## src/rtl/mem_arb_pkg.sv

```systemverilog
// Shared definitions for the unified-memory port arbiter: FSM states,
// owner encoding and the latency counter width helper.
package mem_arb_pkg;

   typedef enum logic [2:0] {
      IDLE,
      ISSUE,
      WAIT,
      CAPT,
      RESP
   } state_t;

   localparam logic OWN_CORE = 1'b0;
   localparam logic OWN_LDR  = 1'b1;

   // Width of the WAIT-state counter; at least one bit so MEM_LAT = 1 still elaborates.
   function automatic int lat_cnt_w(input int lat);
      return (lat > 1) ? $clog2(lat) : 1;
   endfunction

endpackage

```

## src/rtl/mem_port_arbiter.sv

```systemverilog
// Arbiter sharing the single-port instruction/data memory between the core
// (port A) and the program loader / debug port (port B). One transaction is in
// flight at a time; all memory-side and requester-side outputs are registered.
module mem_port_arbiter
   import mem_arb_pkg::*;
#(
   parameter int ADDR_W   = 32,
   parameter int DATA_W   = 32,
   parameter int MEM_LAT  = 1,
   parameter int LDR_PRIO = 0
) (
   input  logic              clk,
   input  logic              reset,
   input  logic              core_req,
   input  logic              core_we,
   input  logic [ADDR_W-1:0] core_addr,
   input  logic [DATA_W-1:0] core_wdata,
   output logic [DATA_W-1:0] core_rdata,
   output logic              core_ready,
   input  logic              ldr_req,
   input  logic              ldr_we,
   input  logic [ADDR_W-1:0] ldr_addr,
   input  logic [DATA_W-1:0] ldr_wdata,
   output logic [DATA_W-1:0] ldr_rdata,
   output logic              ldr_ready,
   output logic              mem_en,
   output logic              mem_we,
   output logic [ADDR_W-1:0] mem_addr,
   output logic [DATA_W-1:0] mem_wdata,
   input  logic [DATA_W-1:0] mem_rdata,
   output logic              busy,
   output logic              grant_id
);

   if (MEM_LAT < 1 || MEM_LAT > 8) begin : g_lat_range
      $error("mem_port_arbiter: MEM_LAT must be in 1..8");
   end

   localparam int               CNT_W    = lat_cnt_w(MEM_LAT);
   localparam logic [CNT_W-1:0] CNT_INIT = CNT_W'((MEM_LAT > 1) ? MEM_LAT - 2 : 0);

   state_t           state;
   logic             last_grant;
   logic             lat_we;
   logic [CNT_W-1:0] cnt;
   logic             pick;

   // Owner selection for the IDLE cycle: round-robin on a tie, or loader first when LDR_PRIO is set.
   always_comb begin
      pick = OWN_CORE;
      if (core_req && ldr_req) begin
         pick = (LDR_PRIO != 0) ? OWN_LDR : ~last_grant;
      end else if (ldr_req) begin
         pick = OWN_LDR;
      end
   end

   // Transaction FSM: grant, issue, wait out the memory latency, capture read data, pulse ready.
   always_ff @(posedge clk or posedge reset) begin
      if (reset) begin
         state      <= IDLE;
         last_grant <= OWN_LDR;
         lat_we     <= 1'b0;
         cnt        <= '0;
         mem_en     <= 1'b0;
         mem_we     <= 1'b0;
         mem_addr   <= '0;
         mem_wdata  <= '0;
         core_rdata <= '0;
         ldr_rdata  <= '0;
         core_ready <= 1'b0;
         ldr_ready  <= 1'b0;
         busy       <= 1'b0;
         grant_id   <= OWN_CORE;
      end else begin
         core_ready <= 1'b0;
         ldr_ready  <= 1'b0;
         case (state)
            IDLE: begin
               if (core_req || ldr_req) begin
                  state      <= ISSUE;
                  busy       <= 1'b1;
                  grant_id   <= pick;
                  last_grant <= pick;
                  mem_en     <= 1'b1;
                  if (pick == OWN_LDR) begin
                     lat_we    <= ldr_we;
                     mem_we    <= ldr_we;
                     mem_addr  <= ldr_addr;
                     mem_wdata <= ldr_wdata;
                  end else begin
                     lat_we    <= core_we;
                     mem_we    <= core_we;
                     mem_addr  <= core_addr;
                     mem_wdata <= core_wdata;
                  end
               end
            end
            ISSUE: begin
               mem_en <= 1'b0;
               mem_we <= 1'b0;
               if (MEM_LAT == 1) begin
                  state <= CAPT;
               end else begin
                  cnt   <= CNT_INIT;
                  state <= WAIT;
               end
            end
            WAIT: begin
               if (cnt == '0) begin
                  state <= CAPT;
               end else begin
                  cnt <= cnt - CNT_W'(1);
               end
            end
            CAPT: begin
               if (!lat_we) begin
                  if (grant_id == OWN_LDR) begin
                     ldr_rdata <= mem_rdata;
                  end else begin
                     core_rdata <= mem_rdata;
                  end
               end
               if (grant_id == OWN_LDR) begin
                  ldr_ready <= 1'b1;
               end else begin
                  core_ready <= 1'b1;
               end
               state <= RESP;
            end
            RESP: begin
               busy  <= 1'b0;
               state <= IDLE;
            end
            default: begin
               state <= IDLE;
            end
         endcase
      end
   end

endmodule

```

## config.mk

```make
export PLATFORM = ihp-sg13g2
export DESIGN_NAME = mem_port_arbiter
export DESIGN_NICKNAME = d
export VERILOG_FILES = /design/src/rtl/mem_arb_pkg.sv /design/src/rtl/mem_port_arbiter.sv
export SDC_FILE = /design/constraint.sdc
export NUM_CORES = 1
export LEC_CHECK = 0
export ABC_AREA = 0
export BUFFER_PORTS_ARGS = -buffer_cell sg13g2_buf_2
export CAP_MARGIN = 5
export CORE_ASPECT_RATIO = 2
export CORE_MARGIN = 20
export CORE_UTILIZATION = 35
export DETAILED_ROUTE_END_ITERATION = 12
export PLACE_DENSITY = 0.64
export SYNTH_ARGS = -nofsm -noshare
export SYNTH_HDL_FRONTEND = slang
export SYNTH_SLANG_ARGS = --single-unit
```

## constraint.sdc

```tcl
create_clock -name clk -period 5 [get_ports clk]
set_clock_uncertainty 0.15 [all_clocks]
set_input_delay 0.5 -clock clk [delete_from_list [all_inputs] [get_ports clk]]
set_output_delay 0.5 -clock clk [all_outputs]
set_load 0.02 [all_outputs]
```

After elaboration in Yosys (flattened, before gate mapping)
Cells that the tools add are included.
- bitwise operators: 3
- order comparisons: 0
- divide/modulo/power cells: 0
- reduce and logical (&&, ||, !) cells: 11
- multiply operators: 0
- multiplexer cells: 18
- $add $sub $neg: 1
- shifts and indexed selects: 0
- eq/ne operators: 6
- operators by type and width (cell ; number):
    $mux W32 ; 2
    $pmux W3 S4 ; 1
    $mux W1 ; 10
    $reduce_and A2 Y1 ; 4
    $eq A3 B2 Y1 const B ; 2
    $mux W3 ; 2
    $pmux W1 S2 ; 3
    $reduce_and A3 Y1 ; 2
    $ne A2 B2 Y1 const B ; 2
    $reduce_bool A2 Y1 ; 2
    $eq A3 B1 Y1 const B ; 1
    $eq A3 B3 Y1 const B ; 1
    $logic_not A3 Y1 ; 1
    $not A1 Y1 ; 3
    $logic_and A1 B1 Y1 ; 1
    $logic_or A1 B1 Y1 ; 1
    $sub A1 B1 Y1 const B ; 1
- memory bits (writable): 0
- flip-flop bits (word level): 140
- bits in latches: 0
- input port bits: 166
- logic and storage cells: 53
- memories kept: 0
- output and inout bits: 134
- memory bits (read-only): 0

Longest topological paths before layout
Gate-level depths: netlist of run 1.
- depth after elaboration: 5
- gate-level depth with buffers: 6
- mapped depth without buffers: 4

Worst setup path before layout of run 1
Ideal clock, no wire load.
- path type: input -> register
- start: input core_req
- end: register mem_addr[0]
- required time: 4.728 ns
- path slack: 3.633 ns
- buffers on the path: 2
- library setup time: 0.122 ns
- arrival time: 1.095 ns
- stages: 6
- cells stage by stage: or2_1 nand3_1 inv_1 buf_2 buf_2 o21ai_1
- longest elaborated chain between the ends: 3
- elaborated cells on any way between the ends: 5
- classes of those cells: mux: 2; reduce/logical: 3
- RTL lines (element ; RTL line ; text):
    start, declared ; mem_port_arbiter.sv:14 ; input logic core_req,
    $logic_and A1 B1 Y1 ; mem_port_arbiter.sv:51 ; if (core_req && ldr_req) begin
    $mux W1 ; mem_port_arbiter.sv:51 ;
    $mux W32 ; mem_port_arbiter.sv:86 ; if (pick == OWN_LDR) begin
    end signal, assigned ; mem_port_arbiter.sv:89 ; mem_addr <= ldr_addr;
    end signal, assigned ; mem_port_arbiter.sv:94 ; mem_addr <= core_addr;
    end, declared ; mem_port_arbiter.sv:28 ; output logic [ADDR_W-1:0] mem_addr,
Several ways; a longest one is shown, not always the timed one.
A chain may end at the register's enable or synchronous reset.

Final worst setup path of run 1
- start: register state[2]
- end: register mem_wdata[20]
- longest elaborated chain between the ends: 2
- RTL lines (element ; RTL line ; text):
    start, declared ; mem_port_arbiter.sv:42 ; state_t state;
    start signal, assigned ; mem_port_arbiter.sv:61 ; state <= IDLE;
    start signal, assigned ; mem_port_arbiter.sv:81 ; state <= ISSUE;
    start signal, assigned ; mem_port_arbiter.sv:103 ; state <= CAPT;
    $logic_not A3 Y1 ; mem_port_arbiter.sv:78 ; case (state)
    $reduce_and A2 Y1 (no source line) ; - ;
    end signal, assigned ; mem_port_arbiter.sv:90 ; mem_wdata <= ldr_wdata;
    end signal, assigned ; mem_port_arbiter.sv:95 ; mem_wdata <= core_wdata;
    end, declared ; mem_port_arbiter.sv:29 ; output logic [DATA_W-1:0] mem_wdata,
Every way passes these cells.

==> results of run 1 <==
## cell usage in the layout, fill, tap and decap left out
| master | n |
|---|---|
| nor2_1 | 5 |
| mux2_2 | 4 |
| nand2b_1 | 1 |
| a21o_1 | 3 |
| a21oi_1 | 5 |
| buf_16 | 16 |
| mux2_1 | 62 |
| and4_1 | 2 |
| nand3_1 | 2 |
| a22oi_1 | 64 |
| nor2b_1 | 2 |
| o21ai_1 | 66 |
| buf_2 | 299 |
| nand2_1 | 3 |
| buf_8 | 33 |
| or2_1 | 1 |
| inv_4 | 1 |
| nor3_2 | 2 |
| xnor2_1 | 1 |
| inv_1 | 80 |
| dfrbpq_1 | 139 |
| buf_1 | 56 |
## layout make-up
type / count / share of cell area, %
clock inverters: 11 / 0.409
repair buffers: 355 / 21.3
flip-flops and latches: 139 / 46.5
inverters: 70 / 2.64
multi-input cells: 223 / 18.9
clock buffers: 49 / 10.3
## report_power, final
part           switching [uW]  total [uW]  internal (uW)
Clock                     395        1350            953
Sequential                183        2440           2260
Combinational             751        1350            603
## kinds of logic (layout without fill, tap and decap cells)
family	after synthesis	in the layout	share of synthesized area, %
simple gates	18	18	1.69
buf+inv	97	485	6.91
mux	66	66	11.7
flops	139	139	66.2
compound gates	138	138	13.4
xor+xnor	1	1	0.141
## final timing paths
path	startpoint	endpoint	slack, ps	cells after the start
setup / recovery	state[2]$_DFFE_PP0P_	mem_wdata[20]$_DFFE_PP0P_	2910	9
min in group asynchronous	reset	ldr_rdata[0]$_DFFE_PP0P_	330	2
max in group asynchronous	reset	core_rdata[21]$_DFFE_PP0P_	3390	6
hold / removal	mem_wdata[23]$_DFFE_PP0P_	mem_wdata[23]$_DFFE_PP0P_	140	2
hold reg to reg	mem_wdata[23]$_DFFE_PP0P_	mem_wdata[23]$_DFFE_PP0P_	140	2
setup reg to reg	state[2]$_DFFE_PP0P_	mem_wdata[20]$_DFFE_PP0P_	2910	9
## per-layer routing
metal   part of all wire (%)  up-vias
Metal1                     -     2486
Metal2                    43     2049
Metal3                    56       44
Metal4                   1.0        0
Metal5                     0        -
## registers in the layout, indices dropped and copies added (netlist names)
| name | flops |
|---|---|
| grant_id | 1 |
| ldr_rdata | 32 |
| mem_addr | 32 |
| busy | 1 |
| mem_wdata | 32 |
| ldr_ready | 1 |
| core_ready | 1 |
| lat_we | 1 |
| state | 3 |
| mem_we | 1 |
| core_rdata | 32 |
| last_grant | 1 |
| mem_en | 1 |
## metrics by stage
stage,worst slack [ps],cells,cell area (um^2),hold WS [ps],power [uW]
global placement,2760,787,13100,138,3810
CTS,2910,847,14700,149,5190
detailed placement,2710,787,13100,141,3830
finish,2910,847,14700,145,5150
floorplan,1770,459,10300,150,3230
global route,2690,847,14700,148,5380
## tightest hold or removal path, stage by stage (launching register included)
cell      delay, ps
dfrbpq_1        170
inv_1            30
o21ai_1          50
==> run summary, run 1 <==
status = finished, violations left
failing checks = fanout limit
RSZ-0062 raised after global routing = no
CTS tree = built
Slew Limit Fails = 0
multi-input combinational cell area = 2770 um^2
WL Metal3 = 14,800 um
Buf/Inv on CP = 5
worst vdd ir = 3650 uV
endpoints failing setup = 0
Metal4 routed WL = 262 um
Synth Instances = 459
Worst-Skew Late Latency = 360 ps
count leader, synth = dfrbpq_1
CP required = 5080 ps
GRT busiest layer = Metal2
top_reg_cell synth = dfrbpq_1
Tcrit/Tclk final = 41.9%
Slowest-stage cell, CP = and4_1
CTS buffer count = 49
WL per Instance = 30.9 um
Core Util, Final = 50.9%
row count = 63
gr ovfl total = 0
layout net count = 1,004
GR Util Metal4 = 0.0984%
1st-iter DRT viols = 143
final wirelength = 26,200 um
setup bufs post-CTS = 0
top-area cell type share of the netlist area = 66.2%
Area Growth Syn to Fin = 42.3%
# hold bufs at CTS = 0
Setup crit end kind = flop
Reg clk slew, reported paths = 20 ps
Metal3 Use GR = 15.2%
area leader, netlist = dfrbpq_1
CP Launch Type = flop
Crit path top cell by count = buf_1
core area = 28,800 um^2
CP Cell Sequence = nor2_1 -> and4_1 -> buf_1 -> buf_1 -> buf_1 -> buf_1 -> buf_1 -> a22oi_1 -> o21ai_1
Ys Warns = 1
synthesized area = 10,300 um^2
Netlist cell types = 21
commonest cells in the synthesized netlist = 139 x dfrbpq_1, 69 x inv_1, 66 x o21ai_1
synth top area cells = dfrbpq_1 66%, mux2_1 11%, a22oi_1 6.7%
post-cts sizing count = 0
TNS Setup = 0 ps
layout cell share with drive strength beyond 1 = 41.9%
Seq cells post-synth = 139
clk sink count = 139
LEAKAGE = 0.995 uW
cell family with most CP delay = buffers and inverters
Hold Fails Final Rpt = 0
Die W = 161 um
Metal2 wire length = 11,100 um
crit path DAT = 2170 ps
DR pass1 iterations = 4
gp weighted congestion = 0.629
Tot GR Track Use = 7.75%
detailed-route DRC error count = 0
critical path class = flop to flop
Via density = 5.41
maxcap violations = 0
Detail Placement HPWL = 21,400 um
Tapcells = 0
Syn Area/Cell = 22.4 um^2
height of the die = 283 um
crit path max fanout = 8
Filler Cell Count = 1,623
ANT cells = 0
port bufs = 299
Hold WC Path Type = flop to flop
GRT Metal2 Usage = 15.6%
worst rel slew slack = 89.9%
FF/Latch Area = 6810 um^2
Clock Path Buffers = 3
H-tree level count = 5
Max Fclk = 478 MHz
largest net degree at the start of global routing = 17
initial antenna violation count = 0
Antenna Violating Nets Remaining = 0
sequential fraction of the synthesis area = 66.2%
Vias = 4,579
clk root buf = buf_8
pwr dens = 351 nW/um^2
Worst-Margin Slew = 254 ps
syn nets = 625
Final min period = 2090 ps
crit-path max cell delay = 310 ps
first-pass GRT wire length = 38,400 um
max-fanout violation count = 1
initial cell density of the core = 35.7%
Ports = 300
die area = 45,600 um^2
vias in the first global route = 5,174
(Power assumes the default switching activity.)
==> inputs of run 2 (changes only) <==
- PLACE_DENSITY: 0.64 -> 0.67
- clock period: 5 -> 1.8 ns (I/O delays scaled with it)
==> run 2 against run 1 <==
The flow still finishes with violations (fanout limit). Via count up 26%. Design area up 21%. Clock-buffer cell count unchanged. Sequential cell count unchanged. Global-route usage up 2.1 points. Critical endpoint is now mem_addr[5]$_DFFE_PP0P_. Largest power group unchanged.
==> run summary, run 2 (synthesis results as in run 1) <==
CTS buffer count = 49
worst rel slew slack = 84.4%
clk root buf = buf_8
GRT busiest layer = Metal2
Critical Path Start = state[1]$_DFFE_PP0P_
Ports = 300
Tcrit/Tclk final = 95.4%
detailed-route DRC error count = 0
H-tree level count = 5
largest net degree at the start of global routing = 17
Setup crit end kind = flop
crit-path max cell delay = 380 ps
max-fanout violation count = 1
Buf/Inv on CP = 3
TNS Setup = 0 ps
Final min period = 1720 ps
Hold Fails Final Rpt = 0
Clock Path Buffers = 3
most frequent cells in the layout = 308 x buf_2, 163 x dlygate4sd3_1, 139 x dfrbpq_1
sw frac = 26.8%
die area = 45,600 um^2
crit path DAT = 1810 ps
Filler Cell Count = 1,246
maxcap violations = 0
Tot GR Track Use = 9.82%
Clock Power Share = 25.1%
cell family with most CP delay = buffers and inverters
gp weighted congestion = 0.635
Setup crit end = mem_addr[5]$_DFFE_PP0P_
P_int = 11,100 uW
ANT cells = 0
failing checks = fanout limit
DR pass1 iterations = 5
endpoints failing setup = 0
critical path class = flop to flop
height of the die = 283 um
GRT Metal2 Usage = 23.8%
layout cell share with drive strength beyond 1 = 37.2%
Hold WC Path Type = primary input to flop
Max Fclk = 582 MHz
worst reg2reg startpoint = state[1]$_DFFE_PP0P_
Antenna Violating Nets Remaining = 0
Tapcells = 0
Area Growth Syn to Fin = 71.7%
CP Launch Type = flop
clk sink count = 139
initial cell density of the core = 35.7%
sequential fraction of design power = 45.2%
status = finished, violations left
1st-iter DRT viols = 379
r2r worst-path depth = 7
Detail Placement HPWL = 22,200 um
row count = 63
Vias = 5,754
Reg clk slew, reported paths = 30 ps
pwr dens = 855 nW/um^2
r2r endpoint = mem_addr[5]$_DFFE_PP0P_
port bufs = 299
WHS = 25.3 ps
crit path max fanout = 8
Metal3 Use GR = 15.9%
LEAKAGE = 0.911 uW
Slew Limit Fails = 0
first-pass GRT wire length = 48,700 um
RSZ-0062 raised after global routing = no
Slowest-stage cell, CP = dlygate4sd3_1
GR Util Metal4 = 0.472%
Comb pwr share = 29.7%
Worst-Skew Late Latency = 370 ps
vias in the first global route = 6,114
NetSw = 4040 uW
CP required = 1900 ps
CTS tree = built
Worst-Margin Slew = 392 ps
CP Cell Sequence = nor2_1 -> and4_2 -> buf_8 -> buf_1 -> a22oi_1 -> o21ai_1 -> dlygate4sd3_1
Crit path depth = 7
core area = 28,800 um^2
worst vdd ir = 8350 uV
layout net count = 1,185
initial antenna violation count = 0
gr ovfl total = 0
commonest non-fill, non-tap cell in the layout = buf_2
WL per Instance = 33.3 um
Via density = 5.60
Die W = 161 um
final wirelength = 34,200 um
flop-to-flop setup slack = 80 ps
-- run 2: worst min-delay path, stage by stage --
cell and delay [ps]:
buf_2 60, or2_1 130, nor2b_1 50, nor2b_1 50
-- run 2: layout make-up --
cell class	count	area, um^2	area share, %
Inverter	70	388	2.20
Clock buffer	49	1500	8.51
Sequential cell	139	6810	38.5
Clock inverter	11	59.9	0.339
Timing Repair Buffer	536	6130	34.7
Multi-Input combinational cell	223	2780	15.7
-- run 2: what timing repair did --
item,in CTS,in global routing
endpoints found under the hold margin,133,0
hold buffers,163,0
setup endpoints to repair,0,26
setup buffers,0,1
resized for setup,0,5
-- run 2: worst min path at each step --
stage                                        start  slack, ps                  endpoint  depth (start not counted)
after floorplan             last_grant$_DFFE_PP1P_        150    last_grant$_DFFE_PP1P_                          1
after global placement     mem_addr[5]$_DFFE_PP0P_        140   mem_addr[5]$_DFFE_PP0P_                          2
after global routing                      core_req         40    last_grant$_DFFE_PP1P_                          4
final                                     core_req         30      state[0]$_DFFE_PP0P_                          4
after CTS                                 core_req          3      state[0]$_DFFE_PP0P_                          4
after detailed placement  mem_addr[28]$_DFFE_PP0P_        140  mem_addr[28]$_DFFE_PP0P_                          2
-- run 2: metal layers --
layer,part of all wire [%],vias to the layer above,wire [um]
Metal5,0,-,0
Metal1,-,2852,-
Metal2,49,2706,16700
Metal4,3.5,0,1210
Metal3,48,196,16300
-- run 2: stage by stage --
step                      util [%]  worst slack (ps)  cell area [um^2]  instances  total power [uW]
after floorplan                  -              49.7             10300        459              8950
after global placement        46.6               293             13400        804             10700
after detailed placement      46.6               227             13400        804             10800
after CTS                     61.2              12.9             17600       1027             15000
after global routing          61.3              8.41             17700       1028             15700
final                         61.3              82.5             17700       1028             15100
-- run 2: power groups by stage --
stage | logic, uW | registers (uW) | clock network (uW)
after detailed placement | 3970 | 6810 | 0
final | 4480 | 6830 | 3790
after global routing | 4770 | 6940 | 3980
after global placement | 3930 | 6790 | 0
after CTS | 4360 | 6810 | 3830
after floorplan | 1420 | 7530 | 0
